[src/rtl/reflet_bus_bridge_pkg.sv]
// Shared types and byte constants for the reflet byte-stream bus bridge.
package reflet_bus_bridge_pkg;

  typedef enum logic [3:0] {
    ST_IDLE    = 4'd0,
    ST_ADDR_HI = 4'd1,
    ST_ADDR_LO = 4'd2,
    ST_DATA_HI = 4'd3,
    ST_DATA_LO = 4'd4,
    ST_HOLD    = 4'd5,
    ST_ACCESS  = 4'd6,
    ST_WAIT    = 4'd7,
    ST_REPLY   = 4'd8
  } state_t;

  localparam logic [7:0] OP_WRITE = 8'h57;
  localparam logic [7:0] OP_READ  = 8'h52;
  localparam logic [7:0] ACK      = 8'h06;
  localparam logic [7:0] NAK      = 8'h15;

  // States in which a command byte may be consumed.
  function automatic logic accepts_rx(input state_t s);
    case (s)
      ST_IDLE, ST_ADDR_HI, ST_ADDR_LO, ST_DATA_HI, ST_DATA_LO: accepts_rx = 1'b1;
      default: accepts_rx = 1'b0;
    endcase
  endfunction

  // States in which the CPU is held off the bus.
  function automatic logic stalls_cpu(input state_t s);
    case (s)
      ST_HOLD, ST_ACCESS, ST_WAIT: stalls_cpu = 1'b1;
      default: stalls_cpu = 1'b0;
    endcase
  endfunction

endpackage

[src/rtl/reflet_bus_bridge_timeout.sv]
// Reloadable inter-byte idle counter; pulses expired after TIMEOUT_CYCLES idle cycles.
// Only instantiated when REFLET_BUS_BRIDGE_TIMEOUT_EN is defined.
module reflet_bus_bridge_timeout
  import reflet_bus_bridge_pkg::*;
#(
  parameter int TIMEOUT_CYCLES = 100000
) (
  input  logic clk,
  input  logic reset,
  input  logic run,
  input  logic reload,
  output logic expired
);

  localparam int CNT_W = $clog2(TIMEOUT_CYCLES + 1);
  localparam logic [CNT_W-1:0] LOAD_VAL = CNT_W'(TIMEOUT_CYCLES);

  logic [CNT_W-1:0] cnt_r;

  // Down-counter, parked at the load value whenever no frame is in progress.
  always_ff @(posedge clk or posedge reset) begin
    if (reset) begin
      cnt_r <= LOAD_VAL;
    end else if (reload || !run) begin
      cnt_r <= LOAD_VAL;
    end else if (cnt_r != {CNT_W{1'b0}}) begin
      cnt_r <= cnt_r - CNT_W'(1);
    end else begin
      cnt_r <= cnt_r;
    end
  end

  assign expired = run & ~reload & (cnt_r == CNT_W'(1));

endmodule

[src/rtl/reflet_bus_bridge.sv]
// Byte-stream to system-bus bridge: decodes W/R frames, stalls the CPU, does one word access, replies.
// Optional inter-byte abort compiled in with REFLET_BUS_BRIDGE_TIMEOUT_EN.
module reflet_bus_bridge
  import reflet_bus_bridge_pkg::*;
#(
  parameter int READ_LATENCY   = 1,
  parameter int TIMEOUT_CYCLES = 100000
) (
  input  logic        clk,
  input  logic        reset,
  input  logic [7:0]  rx_data,
  input  logic        rx_valid,
  output logic        rx_ready,
  output logic [7:0]  tx_data,
  output logic        tx_valid,
  input  logic        tx_ready,
  output logic        cpu_enable,
  output logic        bus_owned,
  output logic [15:0] bus_addr,
  output logic [15:0] bus_data_out,
  output logic        bus_write_en,
  input  logic [15:0] bus_data_in
);

  localparam int WAIT_W = (READ_LATENCY > 1) ? $clog2(READ_LATENCY) : 1;
  localparam logic [WAIT_W-1:0] WAIT_LAST = WAIT_W'(READ_LATENCY - 1);

  state_t state_r, next_state_s;
  logic              is_write_r;
  logic [15:0]       addr_r;
  logic [15:0]       wdata_r;
  logic [7:0]        data_lo_r;
  logic              reply_more_r;
  logic [WAIT_W-1:0] wait_cnt_r;
  logic              rx_ready_r, tx_valid_r, cpu_enable_r, bus_owned_r, bus_write_en_r;
  logic [7:0]        tx_data_r;
  logic [15:0]       bus_addr_r, bus_data_out_r;
  logic              rx_fire_s, tx_fire_s, expired_s;

  assign rx_fire_s = rx_valid & rx_ready_r;
  assign tx_fire_s = tx_valid_r & tx_ready;

`ifdef REFLET_BUS_BRIDGE_TIMEOUT_EN
  logic frame_active_s;
  assign frame_active_s = (state_r != ST_IDLE) && accepts_rx(state_r);

  reflet_bus_bridge_timeout #(.TIMEOUT_CYCLES(TIMEOUT_CYCLES)) u_timeout (
    .clk     (clk),
    .reset   (reset),
    .run     (frame_active_s),
    .reload  (rx_fire_s),
    .expired (expired_s)
  );
`else
  localparam int unused_timeout_cycles = TIMEOUT_CYCLES;
  assign expired_s = 1'b0;
`endif

  // Next-state logic for frame decode, bus sequencing and reply.
  always_comb begin
    next_state_s = state_r;
    case (state_r)
      ST_IDLE: begin
        if (rx_fire_s) begin
          if (rx_data == OP_WRITE || rx_data == OP_READ) next_state_s = ST_ADDR_HI;
          else next_state_s = ST_REPLY;
        end else begin
          next_state_s = ST_IDLE;
        end
      end
      ST_ADDR_HI: begin
        if (rx_fire_s) next_state_s = ST_ADDR_LO;
        else if (expired_s) next_state_s = ST_REPLY;
        else next_state_s = ST_ADDR_HI;
      end
      ST_ADDR_LO: begin
        if (rx_fire_s) next_state_s = is_write_r ? ST_DATA_HI : ST_HOLD;
        else if (expired_s) next_state_s = ST_REPLY;
        else next_state_s = ST_ADDR_LO;
      end
      ST_DATA_HI: begin
        if (rx_fire_s) next_state_s = ST_DATA_LO;
        else if (expired_s) next_state_s = ST_REPLY;
        else next_state_s = ST_DATA_HI;
      end
      ST_DATA_LO: begin
        if (rx_fire_s) next_state_s = ST_HOLD;
        else if (expired_s) next_state_s = ST_REPLY;
        else next_state_s = ST_DATA_LO;
      end
      ST_HOLD:   next_state_s = ST_ACCESS;
      ST_ACCESS: next_state_s = is_write_r ? ST_REPLY : ST_WAIT;
      ST_WAIT: begin
        if (wait_cnt_r == WAIT_LAST) next_state_s = ST_REPLY;
        else next_state_s = ST_WAIT;
      end
      ST_REPLY: begin
        if (tx_fire_s && !reply_more_r) next_state_s = ST_IDLE;
        else next_state_s = ST_REPLY;
      end
      default: next_state_s = ST_IDLE;
    endcase
  end

  // State, frame capture and registered outputs decoded from the next state.
  always_ff @(posedge clk or posedge reset) begin
    if (reset) begin
      state_r        <= ST_IDLE;
      is_write_r     <= 1'b0;
      addr_r         <= 16'h0000;
      wdata_r        <= 16'h0000;
      data_lo_r      <= 8'h00;
      reply_more_r   <= 1'b0;
      wait_cnt_r     <= {WAIT_W{1'b0}};
      rx_ready_r     <= 1'b1;
      tx_valid_r     <= 1'b0;
      tx_data_r      <= 8'h00;
      cpu_enable_r   <= 1'b1;
      bus_owned_r    <= 1'b0;
      bus_addr_r     <= 16'h0000;
      bus_data_out_r <= 16'h0000;
      bus_write_en_r <= 1'b0;
    end else begin
      state_r        <= next_state_s;
      rx_ready_r     <= accepts_rx(next_state_s);
      cpu_enable_r   <= ~stalls_cpu(next_state_s);
      bus_owned_r    <= (next_state_s == ST_ACCESS) || (next_state_s == ST_WAIT);
      bus_write_en_r <= (next_state_s == ST_ACCESS) && is_write_r;
      tx_valid_r     <= (next_state_s == ST_REPLY);

      if (rx_fire_s) begin
        case (state_r)
          ST_IDLE:    is_write_r    <= (rx_data == OP_WRITE);
          ST_ADDR_HI: addr_r[15:8]  <= rx_data;
          ST_ADDR_LO: addr_r[7:0]   <= rx_data;
          ST_DATA_HI: wdata_r[15:8] <= rx_data;
          ST_DATA_LO: wdata_r[7:0]  <= rx_data;
          default:    addr_r        <= addr_r;
        endcase
      end

      // Word-aligned address is latched as the bus is taken.
      if (state_r == ST_HOLD) begin
        bus_addr_r <= {addr_r[15:1], 1'b0};
        if (is_write_r) bus_data_out_r <= wdata_r;
      end

      if (state_r == ST_ACCESS) wait_cnt_r <= {WAIT_W{1'b0}};
      else if (state_r == ST_WAIT) wait_cnt_r <= wait_cnt_r + WAIT_W'(1);

      if (next_state_s == ST_REPLY && state_r != ST_REPLY) begin
        case (state_r)
          ST_ACCESS: begin
            tx_data_r    <= ACK;
            reply_more_r <= 1'b0;
          end
          ST_WAIT: begin
            tx_data_r    <= bus_data_in[15:8];
            data_lo_r    <= bus_data_in[7:0];
            reply_more_r <= 1'b1;
          end
          default: begin
            tx_data_r    <= NAK;
            reply_more_r <= 1'b0;
          end
        endcase
      end else if (state_r == ST_REPLY && tx_fire_s && reply_more_r) begin
        tx_data_r    <= data_lo_r;
        reply_more_r <= 1'b0;
      end
    end
  end

  assign rx_ready     = rx_ready_r;
  assign tx_valid     = tx_valid_r;
  assign tx_data      = tx_data_r;
  assign cpu_enable   = cpu_enable_r;
  assign bus_owned    = bus_owned_r;
  assign bus_addr     = bus_addr_r;
  assign bus_data_out = bus_data_out_r;
  assign bus_write_en = bus_write_en_r;

endmodule

[config.mk]
export PLATFORM = ihp-sg13g2
export DESIGN_NAME = reflet_bus_bridge
export DESIGN_NICKNAME = d
export VERILOG_FILES = /design/src/rtl/reflet_bus_bridge_pkg.sv /design/src/rtl/reflet_bus_bridge_timeout.sv /design/src/rtl/reflet_bus_bridge.sv
export SDC_FILE = /design/constraint.sdc
export NUM_CORES = 1
export LEC_CHECK = 0
export ABC_AREA = 1
export BUFFER_PORTS_ARGS = -buffer_cell sg13g2_buf_2
export CAP_MARGIN = 20
export CORE_AREA = 18 18 149 152
export DETAILED_ROUTE_END_ITERATION = 12
export DIE_AREA = 0 0 167 170
export GPL_ROUTABILITY_DRIVEN = 0
export HOLD_SLACK_MARGIN = 0.08
export PLACE_DENSITY_LB_ADDON = 0.05
export SLEW_MARGIN = 20
export SYNTH_ARGS = -nofsm -noshare
export SYNTH_HDL_FRONTEND = slang
export SYNTH_SLANG_ARGS = --single-unit
export TNS_END_PERCENT = 50
[constraint.sdc]
create_clock -name clk -period 5.59 [get_ports clk]
set_input_delay 0.8385 -clock clk [delete_from_list [all_inputs] [get_ports clk]]
set_output_delay 0.8385 -clock clk [all_outputs]
set_load 0.03 [all_outputs]
==> summary.txt, run 1 <==
Metal3 WL post-DR = 5730 um
H-tree levels = 4
Largest net degree at the start of global routing = 17
LEAKAGE = 617 nW
Nets = 483
Via/cell ratio = 5.66
Worst-Margin Slew = 0.340 ns
Area contributors post-synth = dfrbpq_1, mux2_1, nand2_1
Total global-route track usage = 0.0610
Wire per inst = 26.6 um
Synthesis warning total = 1
DRT antenna net count = 0
Max-cap violations = 0
Multiplexer area fraction after synthesis = 0.0796
Crit Path Category = primary input to async pin
Clock Pin Slew Worst Setup and Hold Paths = 0.04 ns
Post-route cell area = 7980 um2
Mapped Nets = 375
Layout Skew = 0.00649 ns
Via count = 2603
Failing checks = fanout limit
Post-synth cell types = 25
DP Area = 7550 um2
Crit path max-delay family = buffers and inverters
GR Overflow Total = 0
Total CTS buffers = 17
Share of layout cells above drive strength 1 = 0.243
Post CTS Setup Buffer Count = 0
Critical-path top delay cell = buf_1
Worst-Skew Late Latency = 0.34 ns
Post-Synthesis Cells = 347
Clock Path Buffers = 2
# fillers = 1047
Worst Path Arrival = 1.85 ns
P&R area growth vs syn = 16.7%
TritonCTS clock tree = done
CP endpoint kind = async pin
Initial DRC Count = 112
Routed wl Metal4 = 39 um
Final wirelength = 12200 um
Antenna violations before repair = 0
PostCTS Resize Cnt = 0
Post-synth top area share = 0.638
Final antenna diode count = 0
Peak VDD IR = 1200 uV
Ports = 73
XOR/XNOR share of the synthesized area = 0.00212
Max Slew Vio Count = 0
Setup tns final = 0 ns
Sink Count = 89
Starting Density = 0.396
RSZ-0062 raised after global routing = false
Yosys top cell by area = dfrbpq_1
CP max stage delay = 0.24 ns
Drt first pass iters = 4
N_taps = 0
Min cycle time layout = 1.69 ns
Cts hold-fix bufs = 0
Wl on Metal2 = 6460 um
Root buf cell = buf_4
Max-fanout violation count = 1
Worst Path Max Fanout = 8
Post-DP HPWL = 9320 um
Hold slack = 0.289 ns
DIE HEIGHT = 170 um
WP data required = 5.75 ns
Top cell by count, worst path = buf_1
Tot Pwr = 1.41 mW
Final setup fails = 0
Cell Area, Synth = 6840 um2
Syn_area_per_cell = 19.7 um2
Final hold viol count = 0
Status = finished with violations
IO buf count = 71
Largest family of logic cells by synthesized area = simple AND/OR/NAND/NOR gates
Crit start category = primary input
Core ar. = 17300 um2
Final period utilization = 0.303
CP Cell Sequence = buf_2 -> inv_1 -> buf_1 -> buf_1 -> buf_1 -> buf_1
Compound-Gate Fraction of Synth Area = 0.0785
Simple-gate area share of the yosys netlist = 0.148
Register area share after synthesis = 0.638
Number of synthesized register bits = 89
Worst min path class = flop to flop
FP Rows = 35
Worst Path Buf+Inv = 6
Pwr per Cell Area = 176 nW/um2
DIE AREA = 28400 um2
Worst relative slew slack = 0.865
First-pass GRT wire length = 19300 um
Maximum clock rate = 0.591 GHz
DRC = 0
Vias in the first global route = 2935
Die X = 167 um
## cells by family (layout without fill, tap and decap cells)
group                     after synthesis  count (layout)
and+or+nand+nor                       120             120
muxes                                  30              30
AOI/OAI and AO/OA                      58              58
buffers and inverters                  48             161
other                                   1               1
DFF                                    89              89
xor gates and xnor gates                1               1
## tightest hold or removal path: cells and delay by family (launching register included)
family             cells  cell delay (ns)
AOI/OAI and AO/OA      1             0.04
DFF                    1             0.18
and+or+nand+nor        1             0.04
## sequential cells by signal, indices dropped and copies added (netlist names)
signal        count
state_r           4
reply_more_r      1
wdata_r          16
bus_addr         15
cpu_enable        1
rx_ready          1
bus_owned         1
tx_data           8
wait_cnt_r        1
is_write_r        1
bus_data_out     16
addr_r           15
bus_write_en      1
data_lo_r         8
## final cells by class
cell class	count	area, um2	share of cell area
Sequential cell	89	4360	0.546
Tie cell	1	7.26	0.000910
Clock buffer	17	392	0.0491
Inverter	36	212	0.0266
Timing Repair Buffer	101	862	0.108
Clock inverter	7	38.1	0.00477
Multi-Input combinational cell	209	2110	0.264
## metrics by stage
step	std cells	worst slack, ns	utilization
after floorplan	347	3.01	-
after global placement	436	3.55	0.437
after detailed placement	436	3.53	0.437
after CTS	460	3.86	0.462
after global routing	460	3.77	0.462
final	460	3.90	0.462
## metal layers
| layer | global-route usage | up-vias | part of all wire |
|---|---|---|---|
| Metal4 | 0 | 0 | 0.0032 |
| Metal1 | - | 1429 | - |
| Metal5 | 0 | - | 0 |
| Metal2 | 0.150 | 1164 | 0.53 |
| Metal3 | 0.101 | 10 | 0.47 |
## power breakdown
part | switching (mW) | total [mW] | internal (mW)
Combinational | 0.0700 | 0.110 | 0.0394
Clock | 0.164 | 0.384 | 0.220
Sequential | 0.0150 | 0.913 | 0.898
## synth_stat cells (all sizes together)
cell type	count
o21ai	34
nand2b	3
nand4	8
xnor2	1
nor3	3
a22oi	3
and2	1
buf	12
tielo	1
nor2b	8
inv	36
nand3	7
a21oi	21
nor2	36
dfrbpq	89
mux2	30
nand2	54
## cell usage in the layout, fill, tap and decap left out, drive strengths merged
cell | synthesis | layout
nand2b | 3 | 3
o21ai | 34 | 34
dfrbpq | 89 | 89
nand2 | 54 | 54
a21oi | 21 | 21
nor2b | 8 | 8
nor2 | 36 | 36
inv | 36 | 43
nand4 | 8 | 8
a22oi | 3 | 3
tielo | 1 | 1
buf | 12 | 118
and2 | 1 | 1
nand3 | 7 | 7
xnor2 | 1 | 1
mux2 | 30 | 30
nor3 | 3 | 3
## worst paths after layout
check / cells past startpoint / slack [ns] / start / end
min in group asynchronous: 2 / 0.79 / reset / data_lo_r[5]$_DFFE_PP0P_
max in group clk: 1 / 3.99 / state_r[3]$_DFF_PP0_ / tx_valid
worst min-delay path: 2 / 0.29 / addr_r[7]$_DFFE_PP0P_ / addr_r[7]$_DFFE_PP0P_
worst max-delay path: 6 / 3.90 / reset / bus_addr[6]$_DFFE_PP0P_
worst min register to register: 2 / 0.29 / addr_r[7]$_DFFE_PP0P_ / addr_r[7]$_DFFE_PP0P_
worst max register to register: 9 / 4.10 / state_r[0]$_DFF_PP0_ / bus_data_out[11]$_DFFE_PP0P_
Note: power is estimated with default switching activity, not from simulation.
==> run 2, diff against run 1 <==
Clock period 5.59 ns to 1.6 ns, I/O delays scaled along.
==> run 2 against run 1 <==
  * The flow still finishes with violations (fanout limit)
  * Register-to-register slack worse by 3.7 ns
  * Die area stayed put
  * Combinational power grew to 3.7 times the previous value
  * Clock-buffer cell count stayed put
  * Worst setup slack worse by 3.5 ns
  * Clock skew is 0.0027 ns lower
  * Wire length hardly changed
  * Cell count is 3.5% higher
  * Worst hold slack worse by 0.19 ns
  * Critical path type is now flop to flop
  * Critical endpoint is now bus_addr[1]$_DFFE_PP0P_
  * Largest cell class unchanged
  * Highest routed layer unchanged
==> summary.txt, run 2 (synthesis gave the netlist of run 1 again) <==
N_taps = 0 (unchanged)
Final hold viol count = 0 (unchanged)
RSZ-0062 raised after global routing = false (unchanged)
Worst min path class = primary input to flop (was flop to flop)
TritonCTS clock tree = done (unchanged)
Status = finished with violations (unchanged)
Worst Path Max Fanout = 8 (unchanged)
Total CTS buffers = 17 (unchanged)
P&R area growth vs syn = 19.8% (was 16.7%)
Most frequent cells in the layout = dfrbpq_1, buf_2, nand2_1 (unchanged)
WP data required = 1.82 ns (was 5.75 ns)
Failing checks = fanout limit (unchanged)
Reg area = 4360 um2 (unchanged)
Share of layout cells above drive strength 1 = 0.248 (was 0.243)
Drt first pass iters = 4 (unchanged)
Sink Count = 89 (unchanged)
Worst Slack Setup Final = 0.418 ns (was 3.90 ns)
Nets = 499 (was 483)
Final wirelength = 12200 um (about the same)
Die X = 167 um (unchanged)
# fillers = 1021 (was 1047)
Clock Path Buffers = 2 (unchanged)
DRT antenna net count = 0 (unchanged)
Area occupied by multi-input gates = 2110 um2 (unchanged)
PostCTS Resize Cnt = 0 (unchanged)
Maximum clock rate = 0.846 GHz
Total global-route track usage = 0.0616 (was 0.0610)
IO buf count = 71 (unchanged)
Initial DRC Count = 101 (was 112)
Min cycle time layout = 1.18 ns
Final Util = 0.474 (was 0.462)
Wire per inst = 25.7 um (was 26.6 um)
Layout Skew = 0.00375 ns (was 0.00649 ns)
H-tree levels = 4 (unchanged)
Largest net degree at the start of global routing = 17 (unchanged)
Via/cell ratio = 5.56 (was 5.66)
Crit start category = flop (was primary input)
Setup slack at placement = 0.402 ns (was 3.53 ns)
Worst relative slew slack = 0.866 (was 0.865)
Worst Path Arrival = 1.40 ns (was 1.85 ns)
Max-cap violations = 0 (unchanged)
Commonest non-fill, non-tap cell in the layout = dfrbpq_1 (unchanged)
First-pass GRT wire length = 19400 um (was 19300 um)
Max-fanout violation count = 1 (unchanged)
CP endpoint kind = flop (was async pin)
Via count = 2647 (was 2603)
Setup tns final = 0 ns (unchanged)
Final setup fails = 0 (unchanged)
Worst-Skew Late Latency = 0.34 ns (about the same)
Tot Pwr = 4.92 mW (was 1.41 mW)
GR Overflow Total = 0 (unchanged)
Ports = 73 (unchanged)
Worst-Margin Slew = 0.335 ns (was 0.340 ns)
FP Rows = 35 (unchanged)
Post-DP HPWL = 9550 um (was 9320 um)
Starting Density = 0.396 (unchanged)
DIE AREA = 28400 um2 (unchanged)
Core ar. = 17300 um2 (unchanged)
Pwr per Cell Area = 600 nW/um2 (was 176 nW/um2)
Final antenna diode count = 0 (unchanged)
Max Slew Vio Count = 0 (unchanged)
DRC = 0 (unchanged)
LEAKAGE = 612 nW (was 617 nW)
Clock Pin Slew Worst Setup and Hold Paths = 0.03 ns (was 0.04 ns)
DIE HEIGHT = 170 um (unchanged)
Crit Path Category = flop to flop (was primary input to async pin)
Final period utilization = 0.738
Peak VDD IR = 5740 uV (was 1200 uV)
Root buf cell = buf_4 (unchanged)
Vias in the first global route = 2870 (was 2935)
Antenna violations before repair = 0 (unchanged)
## run 2: cell types whose count changed in the layout (fill, tap and decap cells not counted)
cell           previous run  this run
dlygate4sd3_1             0         9
buf_2                    71        76
buf_1                    30        32
inv_1                    38        37
inv_2                     3         4
## run 2: layer usage
| layer | part of all wire | GRT usage | vias to the layer above | wire length, um |
|---|---|---|---|---|
| Metal5 | 0 | 0 | - | 0 |
| Metal4 | 0.0058 | 0 | 0 | 71 |
| Metal3 | 0.46 | 0.101 | 14 | 5680 |
| Metal2 | 0.53 | 0.152 | 1160 | 6470 |
| Metal1 | - | - | 1473 | - |
## run 2: what timing repair did
action,in CTS,in global routing
endpoints found under the hold margin,5,4
setup buffers,0,0
hold buffers,5,4
setup endpoints to repair,0,0
## run 2: path summary, 6_finish.rpt
kind,from,end,slack [ns],cells past startpoint
max in group asynchronous,reset,data_lo_r[0]$_DFFE_PP0P_,0.98,4
max reg2reg,state_r[0]$_DFF_PP0_,bus_addr[1]$_DFFE_PP0P_,0.42,6
min,rx_data[5],wdata_r[13]$_DFFE_PP0P_,0.09,3
min reg2reg,addr_r[14]$_DFFE_PP0P_,addr_r[14]$_DFFE_PP0P_,0.29,2
min in group asynchronous,reset,bus_data_out[15]$_DFFE_PP0P_,0.16,2
max,state_r[0]$_DFF_PP0_,bus_addr[1]$_DFFE_PP0P_,0.42,6
## run 2: critical path: stages (launching register included)
cell,delay (ns)
dfrbpq_1,0.24
inv_4,0.07
nor2_2,0.05
nand2_2,0.06
buf_1,0.19
buf_1,0.26
mux2_1,0.21
## run 2: stage by stage
step / area [um2] / cells / hold slack [ns]
3_3_place_gp: 7610 / 443 / 0.281
3_5_place_dp: 7610 / 443 / 0.283
2_1_floorplan: 6840 / 347 / 0.268
4_1_cts: 8120 / 472 / 0.0811
5_1_grt: 8190 / 476 / 0.0839
6_report: 8190 / 476 / 0.0944
## run 2: final cells by class
cell class,instances,area share
Sequential cell,89,0.532
Multi-Input combinational cell,209,0.257
Timing Repair Buffer,117,0.131
Clock buffer,17,0.0479
Inverter,36,0.0261
Clock inverter,7,0.00465
Tie cell,1,0.000886
## run 2: power by group
group / switching [mW] / internal [mW]
clock: 0.554 / 0.767
sequential: 0.0530 / 3.14
combinational: 0.253 / 0.152
==> run 3, diff against run 2 <==
Clock period 1.6 ns to 0.98 ns, I/O delays scaled along.
==> run 3 against run 2 <==
  * The flow finishes with violations (fanout limit, setup timing)
  * Combinational power increased by 97%
  * Wire length increased by 6.2%
  * Sequential cell count unchanged
  * Register-to-register slack worse by 0.42 ns
  * Worst setup slack lost 0.42 ns
==> summary.txt, run 3 (synthesis gave the netlist of run 1 again) <==
P&R area growth vs syn = 35.0% (was 19.8%)
LEAKAGE = 567 nW (was 612 nW)
Ports = 73 (unchanged)
Failing checks = fanout limit, setup timing (was fanout limit)
R2R cell count = 8 (was 6)
Setup tns final = -0.00721 ns (was 0 ns)
GR Overflow Total = 0 (unchanged)
WP data required = 1.20 ns (was 1.82 ns)
DIE HEIGHT = 170 um (unchanged)
DIE AREA = 28400 um2 (unchanged)
Critical path endpoint = cpu_enable$_DFF_PP1_ (was bus_addr[1]$_DFFE_PP0P_)
Total global-route track usage = 0.0642 (was 0.0616)
Via/cell ratio = 5.34 (was 5.56)
Via count = 2832 (was 2647)
Max-cap violations = 0 (unchanged)
Share of layout cells above drive strength 1 = 0.351 (was 0.248)
Sink Count = 89 (unchanged)
Crit path launch = state_r[1]$_DFF_PP0_ (was state_r[0]$_DFF_PP0_)
Largest net degree at the start of global routing = 17 (unchanged)
Sequential share of power = 0.638 (was 0.649)
GRT busiest layer = Metal2 (unchanged)
CP Cell Sequence = buf_2 -> nand2_2 -> buf_1 -> nor2_2 -> nor2b_1 -> o21ai_1 -> nand2_2 -> nand2_1 (was inv_4 -> nor2_2 -> nand2_2 -> buf_1 -> buf_1 -> mux2_1)
Metal4 Use GR = 0 (unchanged)
RSZ-0062 raised after global routing = true (was false)
Starting Density = 0.396 (unchanged)
Switching Share = 0.177 (was 0.175)
Core ar. = 17300 um2 (unchanged)
Final hold viol count = 0 (unchanged)
Drt first pass iters = 4 (unchanged)
IO buf count = 71 (unchanged)
DRC = 0 (unchanged)
Max-fanout violation count = 1 (unchanged)
Layout Skew = 0.00556 ns (was 0.00375 ns)
Die X = 167 um (unchanged)
H-tree levels = 4 (unchanged)
Worst Path Max Fanout = 4 (was 8)
Root buf cell = buf_4 (unchanged)
Final antenna diode count = 0 (unchanged)
Peak VDD IR = 15500 uV (was 5740 uV)
Worst min path class = primary input to async pin (was primary input to flop)
Total CTS buffers = 17 (unchanged)
GR Util Metal3 = 0.103 (was 0.101)
Clock Pin Slew Worst Setup and Hold Paths = 0.04 ns (was 0.03 ns)
Clk pwr share = 0.265 (was 0.269)
CP max stage delay = 0.20 ns (was 0.26 ns)
Crit start category = flop (unchanged)
Initial DRC Count = 78 (was 101)
Most frequent cells in the layout = buf_2, dfrbpq_1, nand2_1 (was dfrbpq_1, buf_2, nand2_1)
CP endpoint kind = flop (unchanged)
Global routing usage on Metal2 = 0.162 (was 0.152)
Commonest non-fill, non-tap cell in the layout = buf_2 (was dfrbpq_1)
DRT antenna net count = 0 (unchanged)
Combinational share of power = 0.098 (was 0.082)
Worst Path Arrival = 1.20 ns (was 1.40 ns)
Vias in the first global route = 3115 (was 2870)
Min cycle time layout = 0.984 ns (was 1.18 ns)
Worst-Skew Late Latency = 0.34 ns (about the same)
Reg-to-Reg Start = state_r[1]$_DFF_PP0_ (was state_r[0]$_DFF_PP0_)
FP Rows = 35 (unchanged)
Switch Pwr = 1.45 mW (was 860 uW)
Internal Power = 6.73 mW (was 4.06 mW)
Status = finished with violations (unchanged)
Crit Path Category = flop to flop (unchanged)
Wire per inst = 24.5 um (was 25.7 um)
TritonCTS clock tree = done (unchanged)
FF-to-FF setup slack = -0.004 ns (was 0.42 ns)
Tot Pwr = 8.18 mW (was 4.92 mW)
Final wirelength = 13000 um (was 12200 um)
Maximum clock rate = 1.02 GHz (was 0.846 GHz)
Clock Path Buffers = 2 (unchanged)
Final period utilization = 1.00 (was 0.738)
N_taps = 0 (unchanged)
Post-DP HPWL = 9960 um (was 9550 um)
Worst Slack Setup Final = -0.00385 ns (was 0.418 ns)
Top cell by count, worst path = nand2_2 (was buf_1)
RR Endpoint = cpu_enable$_DFF_PP1_ (was bus_addr[1]$_DFFE_PP0P_)
Antenna violations before repair = 0 (unchanged)
Worst-Margin Slew = 0.230 ns (was 0.335 ns)
Pwr per Cell Area = 886 nW/um2 (was 600 nW/um2)
Final setup fails = 4 (was 0)
First-pass GRT wire length = 20400 um (was 19400 um)
Worst relative slew slack = 0.908 (was 0.866)
Max Slew Vio Count = 0 (unchanged)
Setup slack at placement = -0.0641 ns (was 0.402 ns)
Critical-path top delay cell = dfrbpq_2 (was buf_1)
# fillers = 980 (was 1021)
Nets = 553 (was 499)
-- run 3: worst min-delay path by stage --
stage | start | to | slack (ns) | cells after the start
4_1_cts | rx_data[0] | wdata_r[8]$_DFFE_PP0P_ | 0.08 | 4
3_5_place_dp | addr_r[10]$_DFFE_PP0P_ | addr_r[10]$_DFFE_PP0P_ | 0.28 | 2
2_1_floorplan | rx_data[2] | wdata_r[10]$_DFFE_PP0P_ | 0.25 | 2
6_report | reset | tx_data[4]$_DFFE_PP0P_ | 0.10 | 3
3_3_place_gp | addr_r[9]$_DFFE_PP0P_ | addr_r[9]$_DFFE_PP0P_ | 0.28 | 2
5_1_grt | rx_data[0] | is_write_r$_DFFE_PP0P_ | 0.08 | 4
-- run 3: power groups by stage --
stage | clock, mW | sequential (mW) | combinational [mW]
2_1_floorplan | 0 | 5.33 | 0.314
3_3_place_gp | 0 | 5.26 | 0.701
3_5_place_dp | 0 | 5.26 | 0.707
4_1_cts | 2.23 | 5.21 | 0.792
5_1_grt | 2.37 | 5.23 | 0.876
6_report | 2.16 | 5.21 | 0.799
-- run 3: layout make-up --
class	instances	area, um2	area share
timing repair buffer	171	1980	0.215
inverter	36	218	0.0236
clock buffer	17	392	0.0425
clock inverter	7	38.1	0.00413
tie	1	7.26	0.000786
sequential	89	4370	0.473
multi-input combinational	209	2220	0.241
-- run 3: stage by stage --
step           utilization  instances  area, um2  hold slack, ns
6_report             0.534        530       9230           0.101
5_1_grt              0.534        530       9230          0.0815
4_1_cts              0.518        527       8950          0.0826
3_5_place_dp         0.470        481       8120           0.282
3_3_place_gp         0.470        481       8120           0.282
2_1_floorplan            -        347       6840           0.246
-- run 3: timing repair --
action	CTS	global route
hold endpoints to repair	19	0
hold buffers	19	0
gates resized for setup	12	47
endpoints found under the setup margin	43	56
pin swaps	5	11
cloned	0	0
setup buffers	3	3
-- run 3: worst max-delay path, delay by kind of cell (launching register included) --
family	cells	cell delay, ns
AO/OA/AOI/OAI	1	0.09
AND/OR/NAND/NOR	5	0.41
flip-flops	1	0.20
buffers and inverters	2	0.18
-- run 3: routing by layer --
metal | routed length, um | part of all wire | up-vias
Metal5 | 0 | 0 | -
Metal3 | 5820 | 0.45 | 26
Metal1 | - | - | 1572
Metal2 | 7000 | 0.54 | 1234
Metal4 | 162 | 0.012 | 0
